File: config.mk
export PLATFORM = asap7
export DESIGN_NAME = fetch_ctrl
export DESIGN_NICKNAME = d
export VERILOG_FILES = /design/src/rtl/fetch_ctrl.sv
export SDC_FILE = /design/constraint.sdc
export NUM_CORES = 1
export LEC_CHECK = 0
export BUFFER_PORTS_ARGS = -buffer_cell BUFx3_ASAP7_75t_R
export CAP_MARGIN = 0
export CORE_ASPECT_RATIO = 0.75
export CORE_MARGIN = 1.5
export CORE_UTILIZATION = 43
export CORNER = BC
export DETAILED_ROUTE_END_ITERATION = 8
export GPL_ROUTABILITY_DRIVEN = 0
export PLACE_DENSITY = 0.81
export SLEW_MARGIN = 10
export SYNTH_ARGS = -nofsm -noshare
export SYNTH_HDL_FRONTEND = slang
export SYNTH_SLANG_ARGS = --single-unit
export TNS_END_PERCENT = 10
File: constraint.sdc
# times in ps, capacitances in fF
create_clock -name clk -period 260 [get_ports clk]
set_input_delay 26 -clock clk [delete_from_list [all_inputs] [get_ports clk]]
set_output_delay 26 -clock clk [all_outputs]
set_load 1 [all_outputs]
File: src/rtl/fetch_ctrl.sv
// Fetch/hazard controller: orders stalls, redirects, memory freeze and halt,
// and keeps saturating stall/redirect performance counters.
module fetch_ctrl #(
  parameter int unsigned LOAD_LAT = 1
) (
  input  logic        clk,
  input  logic        rst,
  input  logic [4:0]  id_rs1,
  input  logic [4:0]  id_rs2,
  input  logic [4:0]  ex_rd,
  input  logic        ex_mem_read,
  input  logic        ex_branch_taken,
  input  logic [31:0] ex_branch_target,
  input  logic        mem_busy,
  input  logic        halt_req,
  output logic        PCWrite,
  output logic        branch,
  output logic [31:0] branchPC,
  output logic        ifid_write,
  output logic        ifid_flush,
  output logic        idex_bubble,
  output logic        freeze,
  output logic        halted,
  output logic [15:0] stall_cnt,
  output logic [15:0] redirect_cnt
);

  typedef enum logic [1:0] {
    RUN      = 2'd0,
    LU_STALL = 2'd1,
    HALT     = 2'd2
  } state_t;

  state_t     state, state_nxt;
  logic [3:0] lu_cnt, lu_cnt_nxt;
  logic       load_use;
  logic       stall_inc;

  assign load_use = ex_mem_read && (ex_rd != 5'd0) &&
                    ((ex_rd == id_rs1) || (ex_rd == id_rs2));

  always_ff @(posedge clk or posedge rst) begin
    if (rst) begin
      state  <= RUN;
      lu_cnt <= 4'd0;
    end else begin
      state  <= state_nxt;
      lu_cnt <= lu_cnt_nxt;
    end
  end

  // Outputs are held low while rst is asserted.
  always_comb begin
    state_nxt   = state;
    lu_cnt_nxt  = lu_cnt;
    PCWrite     = 1'b0;
    branch      = 1'b0;
    branchPC    = 32'd0;
    ifid_write  = 1'b0;
    ifid_flush  = 1'b0;
    idex_bubble = 1'b0;
    freeze      = 1'b0;
    halted      = 1'b0;
    if (!rst) begin
      unique case (state)
        RUN: begin
          if (mem_busy) begin
            freeze = 1'b1;
          end else if (ex_branch_taken) begin
            branch      = 1'b1;
            branchPC    = ex_branch_target;
            ifid_flush  = 1'b1;
            idex_bubble = 1'b1;
            ifid_write  = 1'b1;
          end else if (load_use) begin
            idex_bubble = 1'b1;
            if (LOAD_LAT > 1) begin
              state_nxt  = LU_STALL;
              lu_cnt_nxt = 4'(LOAD_LAT - 1);
            end
          end else if (halt_req) begin
            idex_bubble = 1'b1;
            state_nxt   = HALT;
          end else begin
            PCWrite    = 1'b1;
            ifid_write = 1'b1;
          end
        end
        LU_STALL: begin
          if (mem_busy) begin
            freeze = 1'b1;
          end else begin
            idex_bubble = 1'b1;
            lu_cnt_nxt  = lu_cnt - 4'd1;
            if (lu_cnt <= 4'd1) begin
              state_nxt  = RUN;
              lu_cnt_nxt = 4'd0;
            end
          end
        end
        HALT: begin
          halted      = 1'b1;
          idex_bubble = 1'b1;
        end
        default: begin
          state_nxt  = RUN;
          lu_cnt_nxt = 4'd0;
        end
      endcase
    end
  end

  assign stall_inc = !rst && !PCWrite && !branch && (state != HALT);

  always_ff @(posedge clk or posedge rst) begin
    if (rst) begin
      stall_cnt    <= 16'd0;
      redirect_cnt <= 16'd0;
    end else begin
      if (stall_inc && (stall_cnt != 16'hFFFF))
        stall_cnt <= stall_cnt + 16'd1;
      if (branch && (redirect_cnt != 16'hFFFF))
        redirect_cnt <= redirect_cnt + 16'd1;
    end
  end

endmodule

==> impl_metrics.tcl, run 1 <==
set metrics [dict create \
    num_antenna_cells 0 \
    synth_warnings 1 \
    fin_skew_ps 2.536 \
    drc 0 \
    rsz0062_at_grt "no" \
    placementRows 26 \
    synth.area.top_cells "DFFASRHQNx1, XNOR2x2, AND2x2" \
    hold_path_depth 3 \
    cts.sink_count 33 \
    vias_per_cell 5.818 \
    cts_tree "built" \
    multi_input_area_um2 15.79 \
    die_area_um2 131.7 \
    r2r-start "stall_cnt[3]" \
    fin_crit_ps 246.1 \
    critPathArrivalTime_ps 220 \
    max_freq_mhz 4063 \
    r2r_end "stall_cnt[5]" \
    clk_pin_slew_ps 21 \
    hold_start "mem_busy" \
    numCtsBuffers 5 \
    maxCapViolCount 0 \
    avgSynthCellArea_um2 0.1371 \
    overflow 0 \
    drt-initial-drc-count 62 \
    die_h_um 10.32 \
    period_share 0.9466 \
    slew_headroom 0.7693 \
    ys_types 26 \
    detail-route-antenna-nets 0 \
    clockRootBuffer "BUFx2" \
    nets 440 \
    grt_max_degree 36 \
    critical_path.endpoint_type "primary output" \
    final_cell_mix "BUFx3, INVx1, AND2x2, DFFASRHQNx1, TIEHIx1" \
    synth-seq-cells 33 \
    slew_violations 0 \
    r2r_cells 6 \
    start_kind "flip-flop" \
    setup_viol 0 \
    wl_um 807 \
    cp.required_ps 234 \
    final_common_cell "BUFx3" \
    crit_fanout 35 \
    grt_usage 0.07275 \
    fp.dieW_um 12.76 \
    status "finished, final reports clean" \
    cts.repair.resized 0 \
    hold_viol_final 0 \
    pwr_density_cell_mw_per_mm2 6669 \
    drive_gt1_frac 0.5504 \
    m4_length_um 125 \
    coreArea_um2 68.23 \
    pin_count 124 \
    wl_m2_um 329 \
    dr.pass1.iters 3 \
    numPortBuffers 123 \
    routedWlPerCell_um 1.838 \
    clock_path_buffers 2 \
    syn_area_um2 30.72 \
    min_to "state[1]" \
    initial_core_util 0.4502 \
    post-cts-setup-buffer-count 0 \
    first_global_vias 2367 \
    vias 2554 \
    p_leak_nw 30.98 \
    syn_inst 224 \
    ir_worst_vdd_mv 2.111 \
    synth_largest_type_area_fraction 0.4072 \
    rrSetupSlack_ps 14 \
    m3_length_um 326 \
    tightest_slew_ps 73.82 \
    power_uw 300.2 \
    cts_htree_levels 2 \
    grt_pass1_wl_um 1242 \
    regArea_um2 12.51 \
    fin_tns_setup_ps 0 \
    yosysTopAreaCell "DFFASRHQNx1" \
    crit_type "reg2out" \
    synth_seq_area_share 0.4072 \
    hold_path.class "in2reg" \
    syn_to_final_growth_pct 46.51 \
    startpoint "state[1]" \
    clk_latency_ps 36 \
    fillers 393 \
    hold_buffers 0 \
    dp_hpwl_um 705.5 \
]
-- cell usage after synthesis (all sizes together) --
library cell and number:
AND3 6, TIEHI 1, DFFASRHQN 33, AND2 37, INV 41, OR4 8, AOI21 8, BUF 5
AND4 3, OR2 4, OA211 3, OA31 1, OAI21 7, OR3 18, AND5 2, OA21 1
NOR2 11, XNOR2 28, NOR3 1, OR5 4, NAND2 2
-- final cells by class --
class | count | area share
tie cells | 33 | 0.03207
flip-flops and latches | 33 | 0.2779
inverters | 41 | 0.04049
multi-input cells | 144 | 0.3508
well taps | 52 | 0.03369
clock buffers | 7 | 0.01361
repair buffers | 129 | 0.2514
-- how the worst max path moves through the flow --
stage	endpoint	cells after the start
final	branchPC[30]	7
after global routing	branchPC[30]	7
after CTS	branchPC[30]	7
after detailed placement	stall_cnt[5]	6
after global placement	stall_cnt[10]	6
after floorplan	stall_cnt[8]	7
-- metrics by stage --
| stage | hold WS, ps | setup slack (ps) | cells | utilization | instance area (um2) |
|---|---|---|---|---|---|
| floorplan | 29.76 | 5.169 | 256 | - | 32.12 |
| global placement | 39.73 | 22.73 | 432 | 0.6502 | 44.37 |
| detailed placement | 39.48 | 18.74 | 432 | 0.6502 | 44.37 |
| CTS | 2.341 | 9.211 | 439 | 0.6592 | 44.98 |
| global route | 2.366 | 5.463 | 439 | 0.6596 | 45.01 |
| finish | 3.600 | 13.88 | 439 | 0.6596 | 45.01 |
-- power by group --
part	leakage [nW]	total, mW	internal (mW)	switching (mW)
combinational	26.7	0.0529	0.0328	0.0201
sequential	3.85	0.139	0.138	0.00100
clock	0.413	0.109	0.0480	0.0606
total	31.0	0.300	0.218	0.0817
-- critical path: stages, from the launching register on --
cell         delay (ps)
DFFASRHQNx1          45
INVx1                16
OR4x1                29
BUFx3                18
INVx2                 8
BUFx4f               25
AND2x2               22
BUFx3                12
-- cell families (layout without fill, tap and decap cells) --
family	count (synthesis)	in the layout	synth area share
AND/OR/NAND/NOR	96	96	0.2881
buffers and inverters	46	177	0.07736
flip-flops	33	33	0.4072
XOR/XNOR	28	28	0.1471
AO/OA/AOI/OAI	20	20	0.07879
other	1	33	0.001424
-- layer usage --
metal  vias to the layer above  share of wire  GRT usage
M1                        1002              -          -
M2                        1322           0.41     0.1737
M3                         195           0.40     0.1234
M4                          35           0.15    0.04087
M5                           0          0.031    0.02084
M6                           0              0          0
M7                           -              0          0
-- sequential cells by signal, indices dropped and copies added, names as in the netlist --
| signal | cells |
|---|---|
| stall_cnt | 16 |
| state | 1 |
| redirect_cnt | 16 |
No activity file was read; power rests on OpenSTA's default activity.
==> inputs of run 2 (changes only) <==
- BUFFER_PORTS_ARGS: -buffer_cell BUFx3_ASAP7_75t_R -> -buffer_cell BUFx2_ASAP7_75t_R
- CORE_UTILIZATION: 43 -> 47
- PLACE_DENSITY: 0.81 -> 0.84
- clock period: 260 -> 230 ps (I/O delays scaled with it)
==> run 2 against run 1 <==
Clock-buffer cell count rose by 1. Sequential power rose by 13%. Core utilization rose by 6.5 points. Global-route usage rose by 0.45 points. Combinational power fell by 0.8%. Non-clock buffer count rose by 19. Clock power rose by 56%. Highest routed layer unchanged. Power rose by 26%. Critical path depth fell by 1. Cell count rose by 4.1%. Routed wire length rose by 0.37%.
==> impl_metrics.tcl, run 2 (synthesis results as in run 1) <==
set metrics [dict create \
    power_frac_clock 0.449 \
    numCtsBuffers 5 \
    initial_core_util 0.4900 \
    dp_hpwl_um 693.5 \
    cts_tree "built" \
    critical_path.endpoint_type "flip-flop" \
    hold_path.class "in2reg" \
    hold_buffers 0 \
    crit_type "reg2reg" \
    clk_pin_slew_ps 23 \
    drt-initial-drc-count 78 \
    critPathArrivalTime_ps 250 \
    cts.sink_count 33 \
    crit_fanout 13 \
    overflow 0 \
    routedWlPerCell_um 1.772 \
    reg_top3 "redirect_cnt x16, stall_cnt x16, state x1" \
    p_sw_uw 96.93 \
    placementRows 25 \
    dr.pass1.iters 3 \
    num_antenna_cells 0 \
    coreArea_um2 62.69 \
    dp.cells 443 \
    multi_input_area_um2 15.86 \
    p_leak_nw 30.11 \
    detail-route-antenna-nets 0 \
    status "finished, final reports clean" \
    fin_skew_ps 3.630 \
    hold_viol_final 0 \
    p_int_uw 282.3 \
    period_share 0.9747 \
    r2r_end "stall_cnt[10]" \
    worst_hold_slack_ps 3.162 \
    power_uw 379.2 \
    rsz0062_at_grt "yes" \
    r2r_cells 6 \
    maxCapViolCount 0 \
    final_cell_area_um2 45.40 \
    slew_headroom 0.7597 \
    nets 459 \
    vias_per_cell 5.834 \
    syn_to_final_growth_pct 47.79 \
    pwr_density_cell_mw_per_mm2 8353 \
    clk_latency_ps 37 \
    ir_worst_vdd_mv 3.424 \
    final_common_cell "BUFx2" \
    hold_start "mem_busy" \
    fillers 327 \
    setup_viol 0 \
    hold_path_depth 3 \
    swShare 0.2556 \
    grt_pass1_wl_um 1212 \
    first_global_vias 2439 \
    die_h_um 10.00 \
    drive_gt1_frac 0.5774 \
    fp.dieW_um 12.34 \
    pwr-share-comb 0.139 \
    final_cell_mix "BUFx2, INVx1, AND2x2, DFFASRHQNx1, TIEHIx1" \
    fin_util 0.7242 \
    min_to "state[1]" \
    grt_max_degree 36 \
    slew_violations 0 \
    r2r-start "stall_cnt[4]" \
    cts_htree_levels 2 \
    cp.required_ps 256 \
    final_cells 457 \
    pin_count 124 \
    die_area_um2 123.4 \
    drc 0 \
    max_freq_mhz 4461 \
    placed_area_um2 43.67 \
    clockRootBuffer "BUFx2" \
    regArea_um2 12.51 \
    seqPwrFrac 0.413 \
    wl_um 810 \
    clock_path_buffers 2 \
    fin_crit_ps 224.2 \
    vias 2666 \
    rrSetupSlack_ps 6 \
    numPortBuffers 123 \
    tightest_slew_ps 76.89 \
    start_kind "flip-flop" \
    grt_usage 0.07723 \
]
## run 2: cell types whose count changed in the layout (fill, tap and decap cells not counted), sizes merged
cell  delta
BUF     +20
## run 2: cell type report
cell class	instances	share of cell area
multi-input combinational	144	0.3494
sequential	33	0.2755
timing repair buffer	148	0.2495
inverter	41	0.04078
tap	50	0.03211
tie	33	0.03179
clock buffer	8	0.02087
## run 2: power by group through the flow
stage                     Clock (mW)  Combinational [mW]  Sequential, mW
final                          0.170              0.0525           0.157
after global placement             0              0.0516           0.162
after floorplan                    0              0.0251           0.162
after global routing           0.178              0.0551           0.157
after detailed placement           0              0.0524           0.162
after CTS                      0.172              0.0525           0.157
## run 2: routing by layer
| metal | share of wire | up-vias | wire, um | global-route usage |
|---|---|---|---|---|
| M7 | 0 | - | 0 | 0 |
| M4 | 0.15 | 33 | 124 | 0.04137 |
| M5 | 0.032 | 0 | 26 | 0.02197 |
| M2 | 0.41 | 1400 | 329 | 0.1823 |
| M3 | 0.41 | 191 | 329 | 0.1339 |
| M6 | 0 | 0 | 0 | 0 |
| M1 | - | 1042 | - | - |
## run 2: critical path, cell delays in order (launching register included)
cell and delay, ps:
DFFASRHQNx1 48, OR4x1 32, OR3x1 28, OA211x2 24, OA31x2 33, AND3x1 24
XNOR2x2 22
## run 2: worst max path at each step
stage,start,end,slack [ps],depth (start not counted)
3_3_place_gp,stall_cnt[4],stall_cnt[5],9,6
3_5_place_dp,stall_cnt[1],stall_cnt[10],5,6
2_1_floorplan,state[1],redirect_cnt[8],4,7
4_1_cts,stall_cnt[1],stall_cnt[10],0.09,6
6_report,stall_cnt[4],stall_cnt[10],6,6
5_1_grt,state[1],branchPC[0],-0.5,6
## run 2: per-stage QoR
| stage | setup WS [ps] | setup TNS [ps] |
|---|---|---|
| floorplan | 3.922 | 0 |
| detailed placement | 5.271 | 0 |
| CTS | 0.08871 | 0 |
| global placement | 9.205 | 0 |
| finish | 5.814 | 0 |
| global route | -0.4793 | -0.5419 |
## run 2: what timing repair did
action	in CTS	in global routing
endpoints found under the setup margin	32	38
resized for setup	2	5
pin swaps	0	1
setup buffers	0	6
==> inputs of run 3 (changes only) <==
- HOLD_SLACK_MARGIN: not set -> 6.0
- SETUP_SLACK_MARGIN: not set -> 20.0
==> run 3 against run 2 <==
Clock power down 28%. Critical path type unchanged. Register-to-register slack better by 7 ps. Sequential power about the same. Flip-flop and latch count unchanged. Clock-buffer cell count down 1. First-iteration DRC count down 35%. Largest power group is now registers. Core utilization up 0.77 points. Design area up 1.1%. Highest routed layer unchanged. Setup slack better by 6.8 ps.
==> impl_metrics.tcl, run 3 (synthesis results as in run 1) <==
set metrics [dict create \
    status "finished, final reports clean" \
    reg_top3 "redirect_cnt x16, stall_cnt x16, state x1" \
    hold_viol_final 0 \
    crit_family "simple AND/OR/NAND/NOR gates" \
    tightest_slew_ps 74.66 \
    grt_pass1_wl_um 1273 \
    numCtsBuffers 5 \
    syn_to_final_growth_pct 49.36 \
    placementRows 25 \
    fillers 341 \
    num_antenna_cells 0 \
    cp_cell_sequence "OR3x1, OR3x1, OR2x2, OR2x2, OR3x1, XNOR2x2" \
    fin_crit_ps 217.4 \
    worst_hold_slack_ps 16.49 \
    multi_input_area_um2 16.01 \
    pwr_density_cell_mw_per_mm2 7248 \
    numPortBuffers 123 \
    dp.cells 443 \
    fin_tns_setup_ps 0 \
    detail-route-antenna-nets 0 \
    max_stage_delay_ps 54 \
    clockRootBuffer "BUFx2" \
    critPathArrivalTime_ps 241 \
    drive_gt1_frac 0.5835 \
    final_cell_mix "BUFx2, INVx1, AND2x2, DFFASRHQNx1, TIEHIx1" \
    regArea_um2 12.51 \
    start_kind "flip-flop" \
    cp_slowest_cell "DFFASRHQNx1" \
    cts_htree_levels 2 \
    maxCapViolCount 0 \
    final_cells 463 \
    initial_core_util 0.4900 \
    grt_max_degree 36 \
    clk_pin_slew_ps 22 \
    fin_util 0.7319 \
    crit_top_cell "OR3x1" \
    ir_worst_vdd_mv 2.806 \
    drc 0 \
    clock_path_buffers 2 \
    overflow 0 \
    vias_per_cell 5.896 \
    max_freq_mhz 4600 \
    p_leak_nw 30.97 \
    slew_headroom 0.7667 \
    crit_fanout 5 \
    grt_usage 0.08034 \
    slew_violations 0 \
    crit_type "reg2reg" \
    period_share 0.9451 \
    routedWlPerCell_um 1.810 \
    hold_path.class "in2async" \
    placed_area_um2 43.68 \
    rsz0062_at_grt "yes" \
    drt-initial-drc-count 51 \
    vias 2730 \
    fin_skew_ps 3.201 \
    die_h_um 10.00 \
    setup_viol 0 \
    coreArea_um2 62.69 \
    cts.sink_count 33 \
    die_area_um2 123.4 \
    wl_um 838 \
    dr.pass1.iters 4 \
    final_cell_area_um2 45.88 \
    clk_latency_ps 37 \
    final_common_cell "BUFx2" \
    critical_path.endpoint_type "flip-flop" \
    path_buf_inv 0 \
    fp.dieW_um 12.34 \
    dp_hpwl_um 688.1 \
    cts_tree "built" \
    first_global_vias 2578 \
    nets 466 \
    pin_count 124 \
    cp.required_ps 254 \
]
[run 3: cell count changes in the layout (fill, tap and decap cells not counted), sizes merged]
cell and change:
BUF +5, OA31 +1
[run 3: final cells by class]
class                      count  share of cell area
inverter                      41             0.04099
multi-input combinational    145              0.3489
sequential                    33              0.2726
tie                           33             0.03146
clock buffer                   7             0.01335
tap                           50             0.03178
timing repair buffer         154              0.2609
[run 3: through the flow]
| step | worst slack [ps] | power (mW) |
|---|---|---|
| after floorplan | 7.471 | 0.1868 |
| after global placement | 10.49 | 0.2132 |
| after detailed placement | 8.427 | 0.2137 |
| after CTS | 12.99 | 0.3330 |
| after global routing | 5.919 | 0.3412 |
| final | 12.62 | 0.3326 |
[run 3: final timing paths]
check	startpoint	end	slack, ps	depth (start not counted)
worst max register to register	redirect_cnt[1]	redirect_cnt[13]	13	6
max in group asynchronous	rst	redirect_cnt[12]	191	3
worst max-delay path	redirect_cnt[1]	redirect_cnt[13]	13	6
min in group clk	rst	state[1]	17	4
worst min-delay path	rst	state[1]	16	3
worst min register to register	redirect_cnt[15]	redirect_cnt[15]	40	1
[run 3: what timing repair did]
action                                  4_1_cts  5_1_grt
pin swaps                                     1        0
endpoints found under the setup margin       54       51
hold endpoints to repair                      1        0
cloned                                        3        0
resized for setup                             9        0
hold buffers                                  2        0
setup buffers                                 8        0
[run 3: per-layer routing]
layer	track usage	wire, um	vias to the layer above
M7	0	0	-
M6	0	0	0
M5	0.02333	26	0
M4	0.04560	151	35
M3	0.1447	346	219
M2	0.1806	314	1418
M1	-	-	1058
[run 3: power breakdown]
part	internal (mW)	switching (mW)	total, mW
sequential	0.156	0.00112	0.157
clock	0.0543	0.0685	0.123
combinational	0.0300	0.0231	0.0531
total	0.240	0.0928	0.333
[run 3: worst min-delay path: stages]
cell and delay, ps:
BUFx2 15, INVx2 6, BUFx3 35
